<file path="src/rtl/cpu_types_pkg.sv">
// Shared types for the cache-memory protocol and the memory arbiter.
package cpu_types_pkg;

    localparam int CPU_ID_W = 4;

    typedef logic [31:0] word_t;

    typedef enum logic [1:0] {
        FREE   = 2'd0,
        BUSY   = 2'd1,
        ACCESS = 2'd2,
        ERROR  = 2'd3
    } ramstate_t;

    typedef enum logic {
        IDLE  = 1'b0,
        SERVE = 1'b1
    } arb_state_t;

    typedef enum logic {
        KIND_I = 1'b0,
        KIND_D = 1'b1
    } arb_kind_t;

    typedef struct packed {
        arb_kind_t             kind;
        logic [CPU_ID_W-1:0]   cpu;
    } arb_owner_t;

    // Successor of a CPU index, wrapping at n.
    function automatic logic [CPU_ID_W-1:0] next_cpu(input logic [CPU_ID_W-1:0] cpu,
                                                     input int unsigned n);
        logic [CPU_ID_W-1:0] nxt;
        if (32'(cpu) + 32'd1 >= n) begin
            nxt = '0;
        end else begin
            nxt = cpu + CPU_ID_W'(1);
        end
        return nxt;
    endfunction

endpackage

</file>
<file path="src/rtl/mem_arbiter_rr_picker.sv">
// Round-robin picker: first asserted request at or above rr, wrapping.
module rr_picker #(
    parameter int N     = 2,
    parameter int IDX_W = (N > 1) ? $clog2(N) : 1
) (
    input  logic [N-1:0]     req,
    input  logic [IDX_W-1:0] rr,
    output logic             valid,
    output logic [IDX_W-1:0] idx
);

    // Scan candidates starting at rr; the first hit wins.
    always_comb begin
        logic [IDX_W-1:0] cand_s;
        logic             hit_s;
        valid  = 1'b0;
        idx    = '0;
        cand_s = '0;
        hit_s  = 1'b0;
        for (int i = 0; i < N; i++) begin
            cand_s = IDX_W'((int'(rr) + i) % N);
            hit_s  = !valid && req[cand_s];
            idx    = hit_s ? cand_s : idx;
            valid  = valid | hit_s;
        end
    end

endmodule

</file>
<file path="src/rtl/mem_arbiter.sv">
// Arbitrates per-CPU icache/dcache word requests onto one RAM port.
// Define MEM_ARBITER_BLOCK_LOCK_EN to keep dcache two-word blocks atomic.
module mem_arbiter
    import cpu_types_pkg::*;
#(
    parameter int CPUS = 2
) (
    input  logic                 CLK,
    input  logic                 RST,
    input  logic [CPUS-1:0]      iREN,
    input  word_t [CPUS-1:0]     iaddr,
    output logic [CPUS-1:0]      iwait,
    output word_t [CPUS-1:0]     iload,
    input  logic [CPUS-1:0]      dREN,
    input  logic [CPUS-1:0]      dWEN,
    input  word_t [CPUS-1:0]     daddr,
    input  word_t [CPUS-1:0]     dstore,
    output logic [CPUS-1:0]      dwait,
    output word_t [CPUS-1:0]     dload,
    output logic                 ramREN,
    output logic                 ramWEN,
    output word_t                ramaddr,
    output word_t                ramstore,
    input  word_t                ramload,
    input  ramstate_t            ramstate
);

    localparam int IDX_W = (CPUS > 1) ? $clog2(CPUS) : 1;

    arb_state_t        state_r;
    arb_owner_t        owner_r;
    logic [IDX_W-1:0]  rr_r;
`ifdef MEM_ARBITER_BLOCK_LOCK_EN
    logic              locked_r;
    logic              bit2_s;
`endif

    logic [CPUS-1:0]   d_req_s;
    logic              d_valid_s;
    logic              i_valid_s;
    logic [IDX_W-1:0]  d_idx_s;
    logic [IDX_W-1:0]  i_idx_s;
    logic [IDX_W-1:0]  own_s;
    logic              active_s;
    logic              done_s;

    assign d_req_s = dREN | dWEN;
    assign own_s   = owner_r.cpu[IDX_W-1:0];

    rr_picker #(.N(CPUS), .IDX_W(IDX_W)) u_d_pick (
        .req   (d_req_s),
        .rr    (rr_r),
        .valid (d_valid_s),
        .idx   (d_idx_s)
    );

    rr_picker #(.N(CPUS), .IDX_W(IDX_W)) u_i_pick (
        .req   (iREN),
        .rr    (rr_r),
        .valid (i_valid_s),
        .idx   (i_idx_s)
    );

    // RAM request and wait/load returns follow the owner's live inputs.
    always_comb begin
        ramREN   = 1'b0;
        ramWEN   = 1'b0;
        ramaddr  = '0;
        ramstore = '0;
        iwait    = '1;
        dwait    = '1;
        iload    = '0;
        dload    = '0;
        active_s = 1'b0;
        done_s   = 1'b0;
`ifdef MEM_ARBITER_BLOCK_LOCK_EN
        bit2_s   = 1'b0;
`endif
        if (state_r == SERVE) begin
            if (owner_r.kind == KIND_D) begin
                // A simultaneous dREN/dWEN is a write.
                active_s     = dREN[own_s] | dWEN[own_s];
                ramWEN       = dWEN[own_s];
                ramREN       = dREN[own_s] & ~dWEN[own_s];
                ramaddr      = active_s ? daddr[own_s] : '0;
                ramstore     = dWEN[own_s] ? dstore[own_s] : '0;
                done_s       = active_s && (ramstate == ACCESS);
                dwait[own_s] = ~done_s;
                dload[own_s] = (done_s && !dWEN[own_s]) ? ramload : '0;
`ifdef MEM_ARBITER_BLOCK_LOCK_EN
                bit2_s       = daddr[own_s][2];
`endif
            end else begin
                active_s     = iREN[own_s];
                ramREN       = iREN[own_s];
                ramaddr      = active_s ? iaddr[own_s] : '0;
                done_s       = active_s && (ramstate == ACCESS);
                iwait[own_s] = ~done_s;
                iload[own_s] = done_s ? ramload : '0;
            end
        end else begin
            active_s = 1'b0;
        end
    end

    // Arbitration FSM: grant in IDLE, track completion and block lock in SERVE.
    always_ff @(posedge CLK) begin
        if (RST) begin
            state_r  <= IDLE;
            owner_r  <= '{kind: KIND_D, cpu: '0};
            rr_r     <= '0;
`ifdef MEM_ARBITER_BLOCK_LOCK_EN
            locked_r <= 1'b0;
`endif
        end else begin
            case (state_r)
                IDLE: begin
                    if (d_valid_s) begin
                        owner_r <= '{kind: KIND_D, cpu: CPU_ID_W'(d_idx_s)};
                        state_r <= SERVE;
                    end else if (i_valid_s) begin
                        owner_r <= '{kind: KIND_I, cpu: CPU_ID_W'(i_idx_s)};
                        state_r <= SERVE;
                    end else begin
                        state_r <= IDLE;
                    end
                end
                SERVE: begin
                    if (!active_s) begin
                        state_r  <= IDLE;
`ifdef MEM_ARBITER_BLOCK_LOCK_EN
                        locked_r <= 1'b0;
`endif
                    end else if (done_s && owner_r.kind == KIND_D) begin
`ifdef MEM_ARBITER_BLOCK_LOCK_EN
                        // Word 0 keeps the port; any bit-2 word ends the block.
                        locked_r <= ~bit2_s;
                        if (bit2_s) begin
                            rr_r    <= IDX_W'(next_cpu(owner_r.cpu, CPUS));
                            state_r <= IDLE;
                        end else begin
                            state_r <= SERVE;
                        end
`else
                        rr_r    <= IDX_W'(next_cpu(owner_r.cpu, CPUS));
                        state_r <= IDLE;
`endif
                    end else if (done_s) begin
                        state_r <= IDLE;
                    end else begin
                        state_r  <= SERVE;
`ifdef MEM_ARBITER_BLOCK_LOCK_EN
                        locked_r <= locked_r;
`endif
                    end
                end
                default: begin
                    state_r <= IDLE;
                end
            endcase
        end
    end

endmodule

</file>
<file path="config.mk">
export PLATFORM = asap7
export DESIGN_NAME = mem_arbiter
export DESIGN_NICKNAME = d
export VERILOG_FILES = /design/src/rtl/cpu_types_pkg.sv /design/src/rtl/mem_arbiter_rr_picker.sv /design/src/rtl/mem_arbiter.sv
export SDC_FILE = /design/constraint.sdc
export NUM_CORES = 1
export LEC_CHECK = 0
export BUFFER_PORTS_ARGS = -buffer_cell BUFx2_ASAP7_75t_R
export CAP_MARGIN = 20
export CORE_AREA = 1 1 13.7 13.9
export CORNER = TC
export DETAILED_ROUTE_END_ITERATION = 10
export DIE_AREA = 0 0 14.7 14.9
export PLACE_DENSITY = 0.67
export SETUP_SLACK_MARGIN = 5.0
export SLEW_MARGIN = 10
export SYNTH_ARGS = -nofsm -noshare
export SYNTH_HDL_FRONTEND = slang
export SYNTH_SLANG_ARGS = --single-unit
</file>
<file path="constraint.sdc">
# times in ps, capacitances in fF
create_clock -name CLK -period 610 [get_ports CLK]
set_input_delay 61 -clock CLK [delete_from_list [all_inputs] [get_ports CLK]]
set_output_delay 61 -clock CLK [all_outputs]
set_load 5 [all_outputs]
</file>
==> impl_metrics.yaml, run 1 <==
status:
  status: "completed"
routing:
  first_pass_iters: 4
  totalWireLength_um: 2130
  routedWlPerCell_um: 2.33
  ant_nets: 0
  via_per_inst: 6.49
  drt_iter0_drc: 164
  vias: 5936
  drcViolationCount: 0
power_and_ir_drop:
  p_total_mw: 0.154
  cellPowerDensity_mw_per_mm2: 2060
  leakage_nw: 85.0
  vdd_drop_max_mv: 0.823
grt:
  grt_first_pass_wirelength_um: 3090
  grt_max_degree: 72
  m4_usage_pct: 9.22
  grt_use_m3_pct: 18.3
  grt_usage_pct: 10.9
  gr-usage-m2_pct: 21.0
  grt_pass1_vias: 5553
  grt_overflow: 0
  grt.busiest_layer: "M2"
sta:
  hold_slack_ps: 35.2
  slew_headroom_pct: 32.1
  fmax_mhz: 1950
  setup_viol: 0
  finalCriticalPeriod_ps: 513
  rsz0062_at_grt: "no"
  timing.final.crit_share_pct: 84.1
  finalHoldViolCount: 0
  tightest_slew_ps: 217
  drv_slew: 0
  finClkSkew_ps: 1.25
  tns_ps: 0
critical_path:
  critPathLaunchType: "register"
  worstPathRequired_ps: 549
  cp_data_arrival_time_ps: 452
  crit_family: "buffers and inverters"
  cpMaxStageDelayCell: "BUFx3"
  critPathMaxStageDelay_ps: 64
  endpoint_kind: "primary output"
  crit_chain: "BUFx3 -> AND2x2 -> AND3x1 -> BUFx3 -> AND3x1 -> BUFx2"
  crit_path_max_fanout: 71
  critical_path_buf_inv_count: 3
  path_class: "reg2out"
synthesis:
  syn_nets: 664
  synth_top_area_cell: "AND3x1"
  syn_avg_cell_area_um2: 0.103
  synth_cells: 430
  synth_top_area_share_pct: 19.5
  ys_ff_latch: 4
  syn_area_um2: 44.3
  synth.distinct_cells: 24
  ys_top_cells_by_area: "AND3x1 (20%), AND2x4 (17%), AND2x2 (17%)"
  ys.warnings.count: 1
  ys_seq_area_share_pct: 2.63
clocking:
  cts_setup_buffers: 0
  cts.clk_slew.worst_paths_ps: 11
  cts_hold_buf: 0
  clk_path_buf_depth: 2
  htree_levels: 1
  cts_buffers: 3
  clkLatencyLatePin_ps: 45
  tritoncts: "built"
  cts-root-buf: "BUFx4"
  clock-sinks: 4
  cts_resized: 0
min_path:
  hold_path.class: "in2reg"
layout:
  layout_common_cells: "BUFx2 (432), AND3x1 (99), AND2x2 (85), AO21x1 (68), AND2x4 (52)"
  design_area_um2: 74.8
  nNetsFinal: 1055
  drive_gt1_share_pct: 75.9
  layout.cells.non_filler: 914
  final_common_cell: "BUFx2"
  areaGrowthSynthToFinish_pct: 68.8
  antenna_cells: 0
floorplanning:
  core_area_um2: 160
  start_util_pct: 27.6
  die_y_um: 14.9
  ios: 432
  die_w_um: 14.7
  design.die.area_um2: 219
  placementRows: 47
placed_design:
  placed_area_um2: 74.4
  gp_congestion: 0.614
  place.port_buffers: 431
  dp_hpwl_um: 1770
  place_inst: 910
flow_run:
  drv_cap: 0
==> state kept, by name, summed over array words and instances (netlist names) <==
register and flops:
own_s 1, state_r 1, rr_r 1, owner_r 1
==> path summary, 6_finish.rpt <==
kind / cells after the start / slack [ps] / end / from
min reg2reg: 1 / 62 / rr_r$_SDFFE_PP0P_ / rr_r$_SDFFE_PP0P_
max: 6 / 97 / iload[9] / own_s$_SDFFE_PP0P_
min: 2 / 35 / rr_r$_SDFFE_PP0P_ / RST
max reg2reg: 5 / 323 / rr_r$_SDFFE_PP0P_ / own_s$_SDFFE_PP0P_
==> layer usage <==
metal  wire length (um)  share of wire (%)  vias up
M4                  434                 20      223
M7                    0                  0        -
M2                  650                 31     2798
M6                    0                  0        0
M1                    -                  -     2331
M3                  831                 39      584
M5                  214                 10        0
==> cell families after synthesis <==
group,Yosys count,synth area share [%]
simple gates,251,56.9
compound gates,109,28.5
buf+inv,66,12.0
flops,4,2.63
==> metrics by stage <==
stage	utilization, %	setup WS, ps
floorplan	-	327
global placement	46.4	144
detailed placement	46.4	142
CTS	46.7	100
global route	46.7	84.9
finish	46.7	97.3
==> power by group <==
part | internal, mW | total, mW | switching, mW
registers | 0.00901 | 0.0101 | 0.00106
clock network | 0.0103 | 0.0138 | 0.00349
logic | 0.0638 | 0.131 | 0.0666
total | 0.0831 | 0.154 | 0.0712
==> synthesized netlist by cell type, drive strengths merged <==
| master | count |
|---|---|
| OA211 | 1 |
| BUF | 52 |
| AO222 | 32 |
| NOR2 | 3 |
| AND2 | 137 |
| OR4 | 2 |
| DFFHQN | 4 |
| AO32 | 2 |
| OR3 | 1 |
| AO221 | 1 |
| AND3 | 99 |
| AND4 | 5 |
| OR2 | 3 |
| AOI211 | 1 |
| AOI21 | 1 |
| AO21 | 68 |
| INV | 14 |
| OA21 | 3 |
| NAND3 | 1 |
==> layout make-up <==
cell class / count / area (um^2)
clock buffers: 4 / 0.379
fillers: 935 / 85.5
inverters: 14 / 0.642
multi-input cells: 360 / 37.8
flip-flops and latches: 4 / 1.18
well taps: 94 / 2.74
repair buffers: 438 / 32.0
No activity file was read; power rests on OpenSTA's default activity.
==> inputs of run 2 (changes only) <==
==> constraint.sdc (replaced) <==
# times in ps, capacitances in fF
create_clock -name CLK -period 530 [get_ports CLK]
set_input_delay 53 -clock CLK [delete_from_list [all_inputs] [get_ports CLK]]
set_output_delay 53 -clock CLK [all_outputs]
set_load 5 [all_outputs]
==> run 2 against run 1 <==
Cell count grew 0.22%. Critical path depth stayed put. Highest routed layer unchanged. First-iteration DRC count is 19% higher. Routed wire length is 0.23% lower. Via count is 1.5% higher. Largest power group unchanged. Non-clock buffer count is 2 higher. Sequential power up 16%. Register-to-register slack worse by 70 ps. Sequential share of layout area barely moved.
==> impl_metrics.yaml, run 2 (synthesis gave the netlist of run 1 again) <==
routing:
  ant_nets: 0
  first_pass_iters: 4
  vias: 6024
  via_per_inst: 6.58
  drt_iter0_drc: 195
  routedWlPerCell_um: 2.32
  drcViolationCount: 0
  totalWireLength_um: 2130
layout:
  fin_util_pct: 46.8
  layout_common_cells: "BUFx2 (432), AND3x1 (99), AND2x2 (85), AO21x1 (68), AND2x4 (52)"
  final_common_cell: "BUFx2"
  drive_gt1_share_pct: 75.9
  areaGrowthSynthToFinish_pct: 69.4
  register_area_um2: 1.18
  fillers: 886
  antenna_cells: 0
  nNetsFinal: 1057
  multi_input_area_um2: 37.8
floorplanning:
  placementRows: 47
  start_util_pct: 27.6
  ios: 432
  design.die.area_um2: 219
  core_area_um2: 160
  die_w_um: 14.7
  die_y_um: 14.9
clocking:
  cts_hold_buf: 0
  cts_resized: 0
  cts.clk_slew.worst_paths_ps: 10
  tritoncts: "built"
  cts-root-buf: "BUFx4"
  htree_levels: 1
  clk_path_buf_depth: 2
  clock-sinks: 4
  cts_buffers: 3
  cts_setup_buffers: 0
  clkLatencyLatePin_ps: 45
grt:
  grt_usage_pct: 10.8
  grt_max_degree: 68
  grt_first_pass_wirelength_um: 3060
  grt_overflow: 0
  grt_pass1_vias: 5591
critical_path:
  path_class: "reg2out"
  crit_path_max_fanout: 31
  r2r_start: "own_s$_SDFFE_PP0P_"
  endpoint_kind: "primary output"
  worstRegToRegCells: 5
  cp_data_arrival_time_ps: 389
  reg2reg_to: "state_r$_SDFF_PP0_"
  worstPathRequired_ps: 477
  critPathLaunchType: "register"
  reg2reg_setup_slack_ps: 253
flow_run:
  drv_cap: 0
sta:
  finalHoldViolCount: 0
  drv_slew: 0
  finalCriticalPeriod_ps: 442
  tightest_slew_ps: 211
  finClkSkew_ps: 1.29
  tns_ps: 0
  setup_viol: 0
  rsz0062_at_grt: "no"
  timing.final.crit_share_pct: 83.5
  fmax_mhz: 2260
  slew_headroom_pct: 34.2
min_path:
  hold_path.class: "in2reg"
  min_to: "own_s$_SDFFE_PP0P_"
  hold_path_depth: 2
  min-delay-start: "RST"
placed_design:
  dp_hpwl_um: 1760
  gp_congestion: 0.618
  place.port_buffers: 431
power_and_ir_drop:
  vdd_drop_max_mv: 0.578
  cellPowerDensity_mw_per_mm2: 2360
  leakage_nw: 85.5
status:
  status: "completed"
## run 2: per-stage QoR
step | hold slack (ps) | setup WS (ps) | total power, mW | cells | area [um^2]
6_report | 28.3 | 87.6 | 0.177 | 916 | 75.0
5_1_grt | 28.9 | 74.9 | 0.183 | 916 | 75.0
4_1_cts | 27.8 | 83.6 | 0.177 | 916 | 75.0
3_5_place_dp | 62.4 | 132 | 0.161 | 912 | 74.7
3_3_place_gp | 61.8 | 131 | 0.161 | 912 | 74.7
2_1_floorplan | 47.7 | 255 | 0.111 | 430 | 44.3
## run 2: per-layer routing
| metal | global-route usage [%] | wire length [um] |
|---|---|---|
| M2 | 20.9 | 655 |
| M5 | 6.66 | 219 |
| M4 | 8.31 | 429 |
| M3 | 18.1 | 821 |
| M6 | 0 | 0 |
| M7 | 0 | 0 |
## run 2: how the worst max path moves through the flow
stage | startpoint | to | slack [ps] | depth (start not counted)
2_1_floorplan | own_s$_SDFFE_PP0P_ | ramaddr[10] | 255 | 6
3_3_place_gp | own_s$_SDFFE_PP0P_ | ramaddr[31] | 131 | 6
4_1_cts | own_s$_SDFFE_PP0P_ | ramaddr[31] | 84 | 6
5_1_grt | own_s$_SDFFE_PP0P_ | ramaddr[29] | 75 | 6
3_5_place_dp | own_s$_SDFFE_PP0P_ | ramaddr[31] | 132 | 6
6_report | own_s$_SDFFE_PP0P_ | dload[1] | 88 | 6
## run 2: layout make-up
cell class,instances,share of cell area (%)
clock buffers,4,0.505
inverters,14,0.855
multi-input cells,360,50.4
flip-flops and latches,4,1.57
well taps,94,3.65
repair buffers,440,43.0
## run 2: worst max-delay path, cell delays in order (launching register included)
cell      delay, ps
DFFHQNx2         72
INVx3            43
AO32x1           44
AND4x2           74
BUFx6f           43
AND2x2           27
BUFx2            26
## run 2: power breakdown
part	total, mW	switching, mW	internal (mW)
Combinational	0.149	0.0762	0.0730
Sequential	0.0117	0.00135	0.0104
Clock	0.0161	0.00419	0.0119
==> inputs of run 3 (changes only) <==
--- a/config.mk
+++ b/config.mk
@@ -11,7 +11,7 @@
 export CORNER = TC
 export DETAILED_ROUTE_END_ITERATION = 10
 export DIE_AREA = 0 0 14.7 14.9
-export PLACE_DENSITY = 0.67
+export PLACE_DENSITY = 0.7
 export SETUP_SLACK_MARGIN = 5.0
 export SLEW_MARGIN = 10
 export SYNTH_ARGS = -nofsm -noshare
==> constraint.sdc (replaced) <==
# times in ps, capacitances in fF
create_clock -name CLK -period 390 [get_ports CLK]
set_input_delay 39 -clock CLK [delete_from_list [all_inputs] [get_ports CLK]]
set_output_delay 39 -clock CLK [all_outputs]
set_load 5 [all_outputs]
==> run 3 against run 2 <==
Critical path depth decreased by 1. Hold slack got worse by 14 ps. Global-route usage increased by 0.18 points. Sequential power increased by 37%. Clock skew about the same. Register-to-register slack got worse by 99 ps. Total power increased by 37%.
==> impl_metrics.yaml, run 3 (synthesis gave the netlist of run 1 again) <==
status:
  status: "completed"
power_and_ir_drop:
  p_total_mw: 0.243
  p_seq_share_pct: 6.6
  cellPowerDensity_mw_per_mm2: 3210
  clkPwrFrac_pct: 9.0
  pwr-share-comb_pct: 84.5
  switching_share_pct: 46.1
  leakage_nw: 86.8
  power.switching_mw: 0.112
  vdd_drop_max_mv: 0.900
  p_int_mw: 0.131
grt:
  grt_first_pass_wirelength_um: 3080
  grt_pass1_vias: 5548
  gr-usage-m2_pct: 23.3
  grt_use_m3_pct: 17.8
  grt_usage_pct: 11.0
  m4_usage_pct: 6.98
  grt_overflow: 0
  grt.busiest_layer: "M2"
  grt_max_degree: 67
layout:
  layout.cells.non_filler: 920
  drive_gt1_share_pct: 76.0
  antenna_cells: 0
  final_common_cell: "BUFx2"
  layout_common_cells: "BUFx2 (432), AND3x1 (99), AND2x2 (85), AO21x1 (68), AND2x4 (52)"
  design_area_um2: 75.6
  areaGrowthSynthToFinish_pct: 70.6
  fin_util_pct: 47.1
  nNetsFinal: 1061
sta:
  finalCriticalPeriod_ps: 383
  fmax_mhz: 2610
  tightest_slew_ps: 155
  rsz0062_at_grt: "no"
  timing.final.crit_share_pct: 98.3
  finClkSkew_ps: 1.29
  setup_viol: 0
  tns_ps: 0
  slew_headroom_pct: 51.4
  finalHoldViolCount: 0
  drv_slew: 0
  hold_slack_ps: 13.9
  setup_ws_ps: 6.58
clocking:
  htree_levels: 1
  cts.clk_slew.worst_paths_ps: 11
  cts_buffers: 3
  cts_hold_buf: 0
  clk_path_buf_depth: 2
  tritoncts: "built"
  cts-root-buf: "BUFx4"
  clock-sinks: 4
  clkLatencyLatePin_ps: 45
floorplanning:
  placementRows: 47
  die_w_um: 14.7
  die_y_um: 14.9
  ios: 432
  core_area_um2: 160
  design.die.area_um2: 219
  start_util_pct: 27.6
routing:
  first_pass_iters: 4
  routedWlPerCell_um: 2.35
  ant_nets: 0
  via_per_inst: 6.59
  drt_iter0_drc: 230
  vias: 6061
  totalWireLength_um: 2160
  drcViolationCount: 0
placed_design:
  placed_area_um2: 75.2
  gp_congestion: 0.619
  dp_slack_ps: 56.2
  place.port_buffers: 431
  place_inst: 916
  dp_hpwl_um: 1790
min_path:
  hold_path.class: "in2reg"
  min-delay-start: "RST"
  hold_path_depth: 2
  min_to: "rr_r$_SDFFE_PP0P_"
critical_path:
  reg2reg_setup_slack_ps: 153
  worstPathRequired_ps: 351
  critPathLaunchType: "register"
  cp_data_arrival_time_ps: 344
  endpoint_kind: "primary output"
  reg2reg_to: "state_r$_SDFF_PP0_"
  crit_path_max_fanout: 49
  path_class: "reg2out"
  r2r_start: "own_s$_SDFFE_PP0P_"
  worstRegToRegCells: 5
flow_run:
  drv_cap: 0
==> run 3: power by group through the flow <==
stage | clock network (mW) | logic (mW) | registers, mW
detailed placement | 0 | 0.206 | 0.0163
global route | 0.0230 | 0.213 | 0.0162
finish | 0.0218 | 0.205 | 0.0160
floorplan | 0 | 0.135 | 0.0157
global placement | 0 | 0.205 | 0.0162
CTS | 0.0221 | 0.206 | 0.0160
==> run 3: critical path: stages, from the launching register on <==
cell and delay (ps):
DFFHQNx2 70, BUFx4f 49, AND4x2 53, BUFx6f 34
AND2x4 32, BUFx2 27
==> run 3: worst max-delay path by stage <==
| stage | startpoint | end | slack [ps] | cells after the start |
|---|---|---|---|---|
| 2_1_floorplan | own_s$_SDFFE_PP0P_ | ramaddr[10] | 129 | 6 |
| 3_3_place_gp | own_s$_SDFFE_PP0P_ | dload[26] | 62 | 5 |
| 3_5_place_dp | own_s$_SDFFE_PP0P_ | dload[27] | 56 | 5 |
| 4_1_cts | own_s$_SDFFE_PP0P_ | dload[27] | 8 | 5 |
| 5_1_grt | own_s$_SDFFE_PP0P_ | dload[27] | 10 | 6 |
| 6_report | own_s$_SDFFE_PP0P_ | dload[26] | 7 | 5 |
==> run 3: cell type report <==
| type | instances | area (um^2) |
|---|---|---|
| Multi-Input combinational cell | 360 | 37.8 |
| Tap cell | 94 | 2.74 |
| Timing Repair Buffer | 444 | 32.8 |
| Sequential cell | 4 | 1.18 |
| Fill cell | 887 | 84.8 |
| Inverter | 14 | 0.642 |
| Clock buffer | 4 | 0.379 |
==> run 3: timing repair <==
| item | 4_1_cts | 5_1_grt |
|---|---|---|
| resized for setup | 0 | 2 |
| setup buffers | 0 | 0 |
| endpoints found under the setup margin | 0 | 32 |
==> run 3: metal layers <==
metal / part of all wire [%] / wire [um]
M2: 33 / 714
M3: 37 / 809
M5: 11 / 239
M6: 0 / 0
M4: 18 / 396
M7: 0 / 0
